File: src/rtl/gate_reduce_pipe.sv
// Lane-wise bitwise reducer (AND/OR/XOR/NAND) with per-lane masking, a running
// accumulator and a stall-able valid/ready output pipeline STAGES registers deep.
module gate_reduce_pipe #(
  parameter int WIDTH  = 8,
  parameter int LANES  = 4,
  parameter int STAGES = 2
) (
  input  logic                   clk,
  input  logic                   rst,
  input  logic                   in_valid,
  output logic                   in_ready,
  input  logic [LANES*WIDTH-1:0] in_data,
  input  logic [LANES-1:0]       lane_mask,
  input  logic [1:0]             op_sel,
  input  logic                   acc_en,
  input  logic                   acc_clr,
  output logic                   out_valid,
  input  logic                   out_ready,
  output logic [WIDTH-1:0]       out_data,
  output logic [WIDTH-1:0]       acc_data
);

  localparam logic [1:0] OP_AND  = 2'b00;
  localparam logic [1:0] OP_OR   = 2'b01;
  localparam logic [1:0] OP_XOR  = 2'b10;
  localparam logic [1:0] OP_NAND = 2'b11;

  function automatic logic [WIDTH-1:0] identity(input logic [1:0] op);
    return (op == OP_OR || op == OP_XOR) ? '0 : '1;
  endfunction

  // NAND shares the AND core; its inversion is applied only at the emit point.
  function automatic logic [WIDTH-1:0] combine(input logic [1:0] op,
                                               input logic [WIDTH-1:0] a,
                                               input logic [WIDTH-1:0] b);
    case (op)
      OP_OR:   return a | b;
      OP_XOR:  return a ^ b;
      default: return a & b;
    endcase
  endfunction

  function automatic logic [WIDTH-1:0] reduce_lanes(input logic [1:0] op,
                                                    input logic [LANES*WIDTH-1:0] data,
                                                    input logic [LANES-1:0] mask);
    logic [WIDTH-1:0] r;
    logic [WIDTH-1:0] lane;
    r = identity(op);
    for (int i = 0; i < LANES; i++) begin
      lane = mask[i] ? data[i*WIDTH +: WIDTH] : identity(op);
      r    = combine(op, r, lane);
    end
    return r;
  endfunction

  logic [WIDTH-1:0]  acc_q;
  logic [WIDTH-1:0]  ident;
  logic [WIDTH-1:0]  r_core;
  logic [WIDTH-1:0]  acc_base;
  logic [WIDTH-1:0]  acc_res;
  logic [WIDTH-1:0]  acc_next;
  logic [WIDTH-1:0]  pre_inv;
  logic [WIDTH-1:0]  res_emit;
  logic              advance;
  logic              accept;

  logic [STAGES-1:0] vld_p;
  logic [WIDTH-1:0]  data_p [STAGES];

  assign advance  = ~vld_p[STAGES-1] | out_ready;
  assign in_ready = advance;
  assign accept   = in_valid & advance;

  // Stage 0 input side: lane reduction and accumulator fold
  always_comb begin
    ident    = identity(op_sel);
    r_core   = reduce_lanes(op_sel, in_data, lane_mask);
    acc_base = acc_clr ? ident : acc_q;
    acc_res  = combine(op_sel, acc_base, r_core);
    acc_next = acc_q;
    pre_inv  = r_core;
    if (acc_en) begin
      acc_next = acc_res;
      pre_inv  = acc_res;
    end else if (acc_clr) begin
      acc_next = ident;
    end
    res_emit = (op_sel == OP_NAND) ? ~pre_inv : pre_inv;
  end

  // Pipeline registers p0..p(STAGES-1); the whole chain shifts together on advance
  always_ff @(posedge clk) begin
    if (rst) begin
      vld_p            <= '0;
      acc_q            <= '0;
      data_p[STAGES-1] <= '0;
    end else begin
      if (accept)
        acc_q <= acc_next;
      if (advance) begin
        vld_p[0]  <= in_valid;
        data_p[0] <= res_emit;
        for (int k = 1; k < STAGES; k++) begin
          vld_p[k]  <= vld_p[k-1];
          data_p[k] <= data_p[k-1];
        end
      end
    end
  end

  assign out_valid = vld_p[STAGES-1];
  assign out_data  = data_p[STAGES-1];
  assign acc_data  = acc_q;

endmodule

File: config.mk
export PLATFORM = asap7
export DESIGN_NAME = gate_reduce_pipe
export DESIGN_NICKNAME = d
export VERILOG_FILES = /design/src/rtl/gate_reduce_pipe.sv
export SDC_FILE = /design/constraint.sdc
export NUM_CORES = 1
export LEC_CHECK = 0
export BUFFER_PORTS_ARGS = -buffer_cell BUFx4_ASAP7_75t_R
export CAP_MARGIN = 30
export CELL_PAD_IN_SITES_DETAIL_PLACEMENT = 0
export CELL_PAD_IN_SITES_GLOBAL_PLACEMENT = 2
export CORE_ASPECT_RATIO = 0.9
export CORE_UTILIZATION = 39
export CORNER = TC
export CTS_CLUSTER_DIAMETER = 10
export DETAILED_ROUTE_END_ITERATION = 16
export PLACE_DENSITY_LB_ADDON = 0.08
export SYNTH_ARGS = -nofsm -noshare
export SYNTH_HDL_FRONTEND = slang
export SYNTH_SLANG_ARGS = --single-unit
File: constraint.sdc
# times in ps, capacitances in fF
create_clock -name clk -period 625 [get_ports clk]
set_input_delay 0 -clock clk [delete_from_list [all_inputs] [get_ports clk]]
set_output_delay 0 -clock clk [all_outputs]
set_load 1 [all_outputs]
Word-level counts from Yosys, hierarchy flattened
Memories as Yosys holds them, arrays and structs flattened.
Cells that the tools add are included.

operators by class
  equal/unequal tests = 3
  mux-type cells = 20
  reduce and logical (&&, ||, !) cells = 1
  bitwise logic cells = 20

operators with widths
  cell                                                                   count
  8-bit two-way mux                                                      10
  8-bit one-hot mux with 2 select lines                                  5
  8-bit AND                                                              5
  8-bit bitwise OR                                                       5
  8-bit XOR                                                              5
  8-bit inverter                                                         1
  1-bit two-way mux                                                      5
  2-bit equality test, second input constant                             2
  2-bit by 1-bit equality test with 1-bit output, second input constant  1
  1-bit bitwise OR                                                       2
  1-bit AND                                                              1
  1-bit logical OR                                                       1
  1-bit inverter                                                         1

storage, ports and cells
  memory bits (writable) = 16
  input port bits = 44
  memories kept = 1
  register bits after elaboration = 10
  output and inout bits = 18
  logic and storage cells = 47

memories
  memory  depth  bits a word  rd ports  clocked after Yosys merged registers in  wr ports  line  source
  data_p  2      8            2         0                                        2         68    logic [WIDTH-1:0] data_p [STAGES];

Logic depth before layout (Yosys ltp)
Gate-level depths: netlist (run 1).

  depth in word-level cells = 17
  depth in mapped cells = 11
  mapped depth without buffers = 9

Worst setup path after synthesis (run 1)
OpenSTA, ideal clock, no wires.

  kind = input -> register
  from = input op_sel[1]
  to = register acc_q[2], in the netlist acc_data[2]
  arrival time = 289.5 ps
  library setup time = 21.5 ps
  path buffers = 2
  required time = 603.5 ps
  cell stages on the path = 10
  slack = 314.0 ps
  cell sequence = BUFx4f > BUFx3 > OA211x2 > OAI21x1 > AOI221x1 > XOR2x2 > AO22x1 > AO21x1 > OR5x1 > NAND3x1

on the way
  word-level cells in the longest chain between the ends = 15
  elaborated cells on any way between the ends = 30
  classes of those cells = eq/ne (2); mux (12); bitwise (15); reduce/logical (1)

RTL lines
  element                                                                                       line    source
  start, declared                                                                               14      input logic [1:0] op_sel,
  2-bit by 1-bit equality test with 1-bit output / 2-bit equality test (equally long branches)  29, 36
  1-bit logical OR                                                                              29      return (op == OP_OR || op == OP_XOR) ? '0 : '1;
  8-bit two-way mux                                                                             29
  8-bit two-way mux                                                                             50      lane = mask[i] ? data[i*WIDTH +: WIDTH] : identity(op);
  8-bit AND, or another cell as far along                                                       39      default: return a & b;
  8-bit one-hot mux with 2 select lines                                                         36      case (op)
  8-bit AND, or another cell as far along                                                       39
  8-bit one-hot mux with 2 select lines                                                         36
  8-bit AND, or another cell as far along                                                       39
  8-bit one-hot mux with 2 select lines                                                         36
  8-bit AND, or another cell as far along                                                       39
  8-bit one-hot mux with 2 select lines                                                         36
  8-bit AND, or another cell as far along                                                       39
  8-bit one-hot mux with 2 select lines                                                         36
  8-bit two-way mux (*)                                                                         82      if (acc_en) begin
  end signal, assigned                                                                          99      acc_q <= acc_next;
  end, declared                                                                                 56      logic [WIDTH-1:0] acc_q;

Every way passes the cells marked *; elsewhere a longest branch is shown, timed or not.
A chain may end at the register's enable or synchronous reset.

==> summary.md, run 1 <==
| Metric | Value |
|---|---|
| Status | completed |
| TritonRoute pass-1 iters | 4 |
| Post-route ant nets | 0 |
| I/O pin total | 62 |
| Nets | 551 |
| Starting Density | 39.71% |
| H-Tree Depth | 1 |
| Worst Tran Pin Value | 128.7 ps |
| FMAX | 2659 MHz |
| CP Launch Type | primary input |
| Tmin final | 376.1 ps |
| HP Class | in -> reg |
| Crit-path max FO | 40 |
| Syn Inst Count | 469 |
| Top FF cell, synth | DFFHQNx1 |
| Worst Hold Depth | 4 |
| Post-CTS resize count | 0 |
| WP data arrival | 429 ps |
| Register area share after synthesis | 14.55% |
| CTS tree | built |
| Final Hold Viols | 0 |
| Die ar. | 183.9 µm² |
| Area leader, netlist | DFFHQNx1 |
| Crit share post-route | 60.18% |
| Worst setup startpoint | op_sel[0] |
| P_leak | 44.46 nW |
| Async set or reset register ratio after synthesis | 0% |
| Placed inst area | 57.85 µm² |
| Die width | 14.18 µm |
| Synth top area cells | DFFHQNx1 (15%), NAND2x1 (7.7%), AO21x1 (7.4%) |
| Required @ worst endpoint | 678 ps |
| Final core occ | 44.49% |
| Top cell type's share of synthesized area | 14.55% |
| Yosys warning count | 1 |
| Max-cap violation count | 0 |
| M3 wire length | 639 µm |
| Fin area | 58.38 µm² |
| Dpl ws | 191.8 ps |
| Initial DRC Count | 120 |
| Syn nets | 513 |
| Vias in the first global route | 4,377 |
| Overall power | 204.0 µW |
| DP Wirelength | 1030 µm |
| Hold_sp | rst |
| DR vias/cell | 8.140 |
| IO Port Bufs | 61 |
| Clock tree buffer depth | 2 |
| Total wire length | 1385 µm |
| Placed Instances | 579 |
| Inserted Clock Buffers | 3 |
| DRC | 0 |
| Total gr overflow | 0 |
| Fill cells | 739 |
| Layout cell share with drive strength beyond 1 | 32.48% |
| # setup viols final | 0 |
| RSZ-0062 raised after global routing | no |
| Final WS setup | 248.9 ps |
| Pins Over Slew Limit | 0 |
| Hold endpoint | vld_p[1] |
| Setup Fix Bufs, Post-CTS | 0 |
| Clock Sinks | 26 |
| Die extent in y | 12.97 µm |
| Max VDD drop | 0.001245 V |
| Mean Syn Cell Area | 0.1111 µm² |
| Post-Syn Area | 52.11 µm² |
| Fin Clk Skew | 2.378 ps |
| WL M4 | 115 µm |
| Hold_ws | 0.9609 ps |
| Largest net degree at the start of global routing | 41 |
| Yosys reg bits | 26 |
| Hold_buf cts | 3 |
| R2R depth | 7 |
| Pwr dens | 3495 nW/µm² |
| Number of diodes | 0 |
| Worst reg2reg path startpoint | vld_p[1] |
| Root Driver | BUFx4 |
| R2R Setup Slk | 339 ps |
| First-pass GRT wire length | 2174 µm |
| Row count | 40 |
| Reg-to-Reg End | data_p[0][2] |
| Routed via count | 4,762 |
| Layout area overhead | 12.03% |
| CTS clk-pin slew, worst paths | 27 ps |
| Core area | 131.2 µm² |
| Overall Global Routing Usage | 9.159% |
| GP Congestion | 0.5362 |
| Total negative slack | 0 ps |
| M2 Wirelength | 594 µm |
| Non-Filler Instances | 585 |
| Crit. End Element | register |
| Rel. slew slack | 59.78% |
| Avg WL per Cell | 2.368 µm |
| Skew-Pair Late Insertion Delay | 55 ps |
| CP Class | in -> reg |
| Synth cell types | 44 |
-- flip-flops by register name, indices dropped and copies added, names as in the netlist --
signal	cells
vld_p	2
acc_data	8
data_p	16
-- Yosys cell counts (12+ instances only) --
library cell	count
INVx1	52
NAND2x1	46
AO21x1	44
OA21x2	33
AND3x1	27
DFFHQNx1	26
OR3x1	25
BUFx2	23
OA211x2	19
NOR2x1	17
AND4x1	16
AND2x2	12
AOI21x1	12
OR4x1	12
-- critical path: stages --
cell and delay, ps:
BUFx4 55, INVx1 67, OR3x1 58, AO31x2 29, AO32x1 34, AOI221x1 35, AOI21x1 20, OR4x1 45
OR4x1 38, OA211x2 37
-- where the power goes --
group / internal [mW] / switching (mW) / total [mW] / leakage (nW)
Sequential: 0.0602 / 0.00638 / 0.0666 / 5.92
Combinational: 0.0562 / 0.0573 / 0.114 / 38.2
Clock: 0.00884 / 0.0150 / 0.0239 / 0.358
-- placed cells by master, fill, tap and decap left out, drive strengths merged, types with 4 or more instances in the layout --
cell	n
OAI22	4
NOR3	4
AO31	6
AO32	4
OA21	33
AOI211	5
AND4	16
NAND2	47
OR2	6
OAI21	7
INV	54
XNOR2	5
AOI21	12
OR5	6
AND3	27
OR4	12
AOI221	8
OA211	19
AND2	13
OR3	25
NAND3	8
AOI22	4
BUF	68
AO221	10
NOR2	17
DFFHQN	26
AO21	44
-- worst max-delay path by stage --
stage,depth (start not counted),to,slack (ps)
finish,10,data_p[0][1],249
global placement,10,data_p[0][1],197
CTS,10,data_p[0][1],251
floorplan,10,acc_data[2],314
detailed placement,10,data_p[0][1],192
global route,10,data_p[0][1],235
-- cells by family after synthesis --
family                     Yosys count  share of synthesized area, %
and+or+nand+nor                    184                         34.33
buffers and inverters               86                         10.18
AOI/OAI and AO/OA                  163                         38.02
DFF                                 26                         14.55
adders and majority gates            3                        0.7555
xor gates and xnor gates             7                         2.154
-- layer usage --
metal	track usage, %	share of wire [%]
M3	17.71	46
M2	22.95	43
M6	0	0
M7	0	0
M4	2.435	8.3
M5	1.466	2.6
-- area by class of cell --
cell class                      count  area, µm²  share of cell area [%]
Clock buffer                        3     0.3062                  0.5245
Inverter                           54      2.406                   4.121
Multi-Input combinational cell    357      39.22                   67.18
Tap cell                           80      2.333                   3.996
Sequential cell                    26      7.582                   12.99
Timing Repair Buffer               65      6.532                   11.19
No activity file was read; power rests on OpenSTA's default activity.
==> run 2: changes to the inputs <==
Settings changed: CORE_UTILIZATION 39 to 33.
Clock period 625 ps to 340 ps, I/O delays scaled along.
==> run 2 against run 1 <==
Combinational power up 96%. Worst hold slack better by 5.0 ps. Largest power group unchanged. Routed wire length up 1.2%. Flip-flop and latch count did not move. Critical endpoint unchanged. Critical path type unchanged. Global-route usage fell by 1.1 points.
==> summary.md, run 2 (synthesis gave the netlist of run 1 again) <==
| Metric | Value |
|---|---|
| Starting Density | 34.06% (-5.6 points) |
| CTS clk-pin slew, worst paths | 28 ps (about the same) |
| Clock Sinks | 26 (unchanged) |
| Clock tree buffer depth | 2 (unchanged) |
| Overall power | 392.4 µW (+92%) |
| Commonest cells after routing, fill and taps aside | BUFx4 (64), INVx1 (52), NAND2x1 (46) |
| P_int | 243.9 µW (+95%) |
| H-Tree Depth | 1 (unchanged) |
| Core area | 153.0 µm² (+17%) |
| IO Port Bufs | 61 (unchanged) |
| Max-cap violation count | 0 (unchanged) |
| Worst Tran Pin Value | 100.1 ps (-28.63 ps) |
| Die ar. | 212.2 µm² (+15%) |
| M3 wire length | 648 µm (+1.4%) |
| Die extent in y | 13.92 µm (+7.4%) |
| NetSw | 148.4 µW (+89%) |
| Skew-Pair Late Insertion Delay | 56 ps (about the same) |
| HP Class | in -> reg |
| Post-CTS resize count | 0 (unchanged) |
| Largest net degree at the start of global routing | 23 (-44%) |
| R2R Setup Slk | 66 ps (-273 ps) |
| Crit-path max FO | 14 (-65%) |
| CP Launch Type | primary input |
| RSZ-0062 raised after global routing | no |
| Layout area overhead | 20.65% |
| Max reg flops | 16 (unchanged) |
| Overall Global Routing Usage | 8.104% (-1.1 points) |
| CP Class | in -> reg |
| Worst Hold Depth | 4 (unchanged) |
| Total gr overflow | 0 (unchanged) |
| I/O pin total | 62 (unchanged) |
| Row count | 43 (+7.5%) |
| Flop pwr share | 31.1% (-1.5 points) |
| M2 Wirelength | 629 µm (+5.9%) |
| DR vias/cell | 7.577 (-6.9%) |
| Worst reg2reg path startpoint | vld_p[1] |
| Initial DRC Count | 55 (-54%) |
| Inserted Clock Buffers | 3 (unchanged) |
| Root Driver | BUFx4 |
| Tmin final | 287.2 ps |
| Avg WL per Cell | 2.203 µm (-7.0%) |
| FMAX | 3482 MHz |
| Die width | 15.25 µm (+7.5%) |
| Layout cell share with drive strength beyond 1 | 38.00% (+5.5 points) |
| Crit share post-route | 84.46% |
| Rel. slew slack | 68.73% (+8.9 points) |
| WL M4 | 90 µm (-22%) |
| Max VDD drop | 0.002698 V (+120%) |
| GP Congestion | 0.5512 (+2.8%) |
| Status | completed |
| Required @ worst endpoint | 395 ps (-283 ps) |
| Final Hold Viols | 0 (unchanged) |
| Number of diodes | 0 (unchanged) |
| R2R depth | 6 (-1) |
| Reg-to-Reg End | data_p[0][2] |
| Crit. End Element | register |
| WP data arrival | 342 ps (-87 ps) |
| Routed via count | 4,819 (+1.2%) |
| DRC | 0 (unchanged) |
| TritonRoute pass-1 iters | 4 (unchanged) |
| Pins Over Slew Limit | 0 (unchanged) |
| Logic pwr share | 57.0% (+1.3 points) |
| # setup viols final | 0 (unchanged) |
| Fin Clk Skew | 3.264 ps (+0.8859 ps) |
| Vias in the first global route | 4,522 (+3.3%) |
| Largest Register | data_p |
| P_leak | 50.22 nW (+13%) |
| DP Wirelength | 1139 µm (+11%) |
| CTS tree | built |
| Hold endpoint | acc_data[5] |
| Nets | 595 (+8.0%) |
| Leading cell type in the layout, fill and taps excluded | BUFx4 |
| First-pass GRT wire length | 2238 µm (+2.9%) |
| Hold_ws | 5.962 ps (+5.001 ps) |
| Post-route ant nets | 0 (unchanged) |
| Total wire length | 1401 µm (+1.2%) |
| Hold_sp | rst |
| Pwr dens | 6241 nW/µm² (+79%) |
| Sw Share | 37.83% (-0.76 points) |
| Clock Power Share | 12.0% (+0.3 points) |
-- run 2: cell types whose count changed in the layout (fill, tap and decap cells not counted), sizes merged --
cell	before	now
BUF	68	112
INV	54	55
-- run 2: worst max-delay path, stage by stage --
cell and delay (ps):
BUFx4 36, BUFx6f 25, NAND2x1 11, OA21x2 21
AO221x2 35, AO32x1 31, AOI221x1 31, AND3x1 30
OR4x1 42, OR4x1 38, OA211x2 37
-- run 2: worst max-delay path by stage --
| stage | start | end | slack (ps) | cells after the start |
|---|---|---|---|---|
| after floorplan | op_sel[1] | acc_data[2] | 29 | 10 |
| after global placement | op_sel[0] | data_p[0][1] | -5 | 11 |
| after detailed placement | op_sel[0] | data_p[0][1] | -9 | 11 |
| after CTS | op_sel[0] | data_p[0][1] | 54 | 11 |
| after global routing | op_sel[0] | data_p[0][7] | 46 | 11 |
| final | op_sel[0] | data_p[0][1] | 53 | 11 |
-- run 2: routing by layer --
layer	share of wire, %	GRT usage, %	up-vias
M1	-	-	1885
M2	45	20.27	2653
M3	46	15.98	238
M4	6.4	1.658	43
M5	2.4	1.300	0
M6	0	0	0
M7	0	0	-
-- run 2: per-stage QoR --
stage	area, µm²	setup WS (ps)	TNS (ps)	instances	util (%)
after global routing	62.87	46.00	0	636	41.10
after CTS	62.87	53.68	0	636	41.10
after global placement	62.20	-5.145	-15.36	628	40.66
after detailed placement	62.20	-8.661	-40.70	628	40.66
final	62.87	52.84	0	636	41.10
after floorplan	52.11	28.95	0	469	-
-- run 2: layout make-up --
cell class | instances | area [µm²]
Clock buffer | 3 | 0.3062
Clock inverter | 1 | 0.07290
Fill cell | 845 | 90.10
Inverter | 54 | 2.406
Multi-Input combinational cell | 357 | 39.22
Sequential cell | 26 | 7.582
Tap cell | 86 | 2.508
Timing Repair Buffer | 109 | 10.77
-- run 2: what timing repair did --
action	CTS	global route
setup buffers	0	0
hold buffers	4	0
endpoints found under the hold margin	4	0
-- run 2: power groups by stage --
| stage | clock, mW | sequential [mW] | combinational, mW |
|---|---|---|---|
| 2_1_floorplan | 0 | 0.124 | 0.167 |
| 3_3_place_gp | 0 | 0.126 | 0.222 |
| 6_report | 0.0469 | 0.122 | 0.224 |
| 4_1_cts | 0.0484 | 0.122 | 0.225 |
| 5_1_grt | 0.0503 | 0.123 | 0.235 |
| 3_5_place_dp | 0 | 0.126 | 0.223 |
==> run 3: changes to the inputs <==
Clock period 340 ps to 240 ps, I/O delays scaled along.
==> run 3 against run 2 <==
The run now ends with negative setup slack unresolved. Clock power rose by 46%. Final cell count rose by 13%. Final area rose by 14%. First-iteration DRC count rose by 140%.
==> summary.md, run 3 (synthesis gave the netlist of run 1 again) <==
| Metric | Value |
|---|---|
| Root Driver | BUFx4 |
| Fill cells | 923 (+9.2%) |
| FMAX | 3675 MHz |
| Layout cell share with drive strength beyond 1 | 47.47% (+9.5 points) |
| Tmin final | 272.1 ps |
| Avg WL per Cell | 2.132 µm (-3.2%) |
| Core area | 153.0 µm² (unchanged) |
| Nets | 677 (+14%) |
| HP Class | in -> reg |
| Pins Over Slew Limit | 0 (unchanged) |
| Worst Tran Pin Value | 58.05 ps (-42.01 ps) |
| Total wire length | 1531 µm (+9.3%) |
| R2R Setup Slk | 5 ps (-61 ps) |
| Commonest cells after routing, fill and taps aside | BUFx3 (105), BUFx4 (60), INVx1 (49) |
| Die width | 15.25 µm (unchanged) |
| Max reg flops | 16 (unchanged) |
| Final core occ | 46.96% (+5.9 points) |
| Crit. End Element | register |
| P_leak | 62.87 nW (+25%) |
| Placed Instances | 695 (+11%) |
| Max-cap violation count | 0 (unchanged) |
| Final Hold Viols | 0 (unchanged) |
| Highest-delay cell along the critical path | AND5x1 |
| Overall Global Routing Usage | 8.683% (+0.58 points) |
| Pwr dens | 8632 nW/µm² (+38%) |
| I/O pin total | 62 (unchanged) |
| Starting Density | 34.06% (unchanged) |
| WP data arrival | 317 ps (-26 ps) |
| Vias in the first global route | 4,880 (+7.9%) |
| Crit-path max FO | 6 (-8) |
| CP Class | in -> reg |
| IO Port Bufs | 61 (unchanged) |
| Area taken by multi-input logic gates | 39.64 µm² (+1.1%) |
| Fin Clk Skew | 0.7826 ps (-2.481 ps) |
| Worst Hold Depth | 4 (unchanged) |
| Post-route ant nets | 0 (unchanged) |
| Non-Filler Instances | 718 (+13%) |
| Hold_sp | rst |
| DP Wirelength | 1220 µm (+7.1%) |
| Status | finished with violations |
| DRC | 0 (unchanged) |
| CP Cell Sequence | BUFx12f -> BUFx12f -> OR2x2 -> OA21x2 -> AO221x1 -> AO32x1 -> AO221x1 -> NAND3x1 -> AND5x1 -> OR4x1 -> AO31x2 |
| H-Tree Depth | 1 (unchanged) |
| GP Congestion | 0.5587 (+1.4%) |
| CTS tree | built |
| Reg-to-Reg End | data_p[0][2] |
| CTS clk-pin slew, worst paths | 28 ps (about the same) |
| Sequential standard cell area | 7.582 µm² (unchanged) |
| Die extent in y | 13.92 µm (unchanged) |
| Leading cell type in the layout, fill and taps excluded | BUFx3 |
| Crit-path max cell delay | 44 ps (+2 ps) |
| Crit share post-route | 113.4% |
| # setup viols final | 15 (+15) |
| Inserted Clock Buffers | 3 (unchanged) |
| Row count | 43 (unchanged) |
| Total gr overflow | 0 (unchanged) |
| Worst reg2reg path startpoint | vld_p[1] |
| Hold endpoint | vld_p[1] |
| Final WS setup | -32.14 ps (-84.98 ps) |
| Initial DRC Count | 130 (+140%) |
| Routed via count | 5,189 (+7.7%) |
| Largest Register | data_p |
| Skew-Pair Late Insertion Delay | 57 ps (about the same) |
| CP Launch Type | primary input |
| Rel. slew slack | 81.86% (+13 points) |
| Dpl ws | -111.4 ps (-102.7 ps) |
| Max VDD drop | 0.004707 V (+74%) |
| DR vias/cell | 7.227 (-4.6%) |
| Clock tree buffer depth | 2 (unchanged) |
| Die ar. | 212.2 µm² (unchanged) |
| TritonRoute pass-1 iters | 4 (unchanged) |
| Largest net degree at the start of global routing | 22 (-4.3%) |
| Clock Sinks | 26 (unchanged) |
| Failing checks | negative setup slack |
| RSZ-0062 raised after global routing | yes |
| Required @ worst endpoint | 285 ps (-111 ps) |
| Layout area overhead | 37.86% |
| Number of diodes | 0 (unchanged) |
| R2R depth | 6 (unchanged) |
| First-pass GRT wire length | 2388 µm (+6.7%) |
run 3: changes by cell type in the layout (fill, tap and decap cells not counted), sizes merged:
| cell | previous run | this run |
|---|---|---|
| BUF | 112 | 194 |
run 3: how the worst max path moves through the flow:
stage | startpoint | end | slack (ps) | cells past startpoint
2_1_floorplan | op_sel[0] | data_p[0][0] | -64 | 10
3_5_place_dp | op_sel[0] | data_p[0][0] | -111 | 11
5_1_grt | op_sel[0] | data_p[0][0] | -38 | 11
4_1_cts | op_sel[0] | data_p[0][1] | -33 | 11
6_report | op_sel[0] | data_p[0][0] | -32 | 11
3_3_place_gp | op_sel[0] | data_p[0][0] | -108 | 11
run 3: worst max-delay path: cells and delay by family:
kind | cells | cell delay, ps
AO/OA/AOI/OAI | 5 | 161
buffers and inverters | 2 | 33
AND/OR/NAND/NOR | 4 | 119
run 3: cell type report:
type                    instances  area share, %
flip-flops and latches         26          10.55
multi-input cells             357          55.19
inverters                      54          3.532
repair buffers                191          26.71
well taps                      86          3.491
clock inverters                 1         0.1015
clock buffers                   3         0.4262
run 3: repair_timing:
item                                   4_1_cts  5_1_grt
setup buffers                               11        5
endpoints found under the hold margin        6        0
setup endpoints to repair                   17       17
pin swaps                                   31       17
gates resized for setup                     26        5
hold buffers                                 3        0
run 3: metrics by stage:
step           area, µm²  hold WS (ps)  TNS, ps  total power [mW]
5_1_grt            71.84         2.428   -372.7            0.6421
3_3_place_gp       68.54         27.50    -1607            0.5310
4_1_cts            71.06         2.583   -245.4            0.6133
3_5_place_dp       68.54         27.84    -1627            0.5319
2_1_floorplan      53.11         20.52   -678.4            0.4188
6_report           71.84         2.032   -245.3            0.6201
run 3: power by group:
part           switching, mW  internal (mW)
sequential            0.0141          0.157
combinational          0.170          0.211
clock                 0.0440         0.0247
total                  0.228          0.392
run 3: metal layers:
layer / share of wire [%] / wire length [µm] / vias to the layer above / track usage, %
M5: 2.0 / 30 / 0 / 1.164
M2: 44 / 669 / 2857 / 21.97
M3: 47 / 722 / 242 / 16.99
M1: - / - / 2048 / -
M4: 7.2 / 110 / 42 / 1.922
M6: 0 / 0 / 0 / 0
M7: 0 / 0 / - / 0
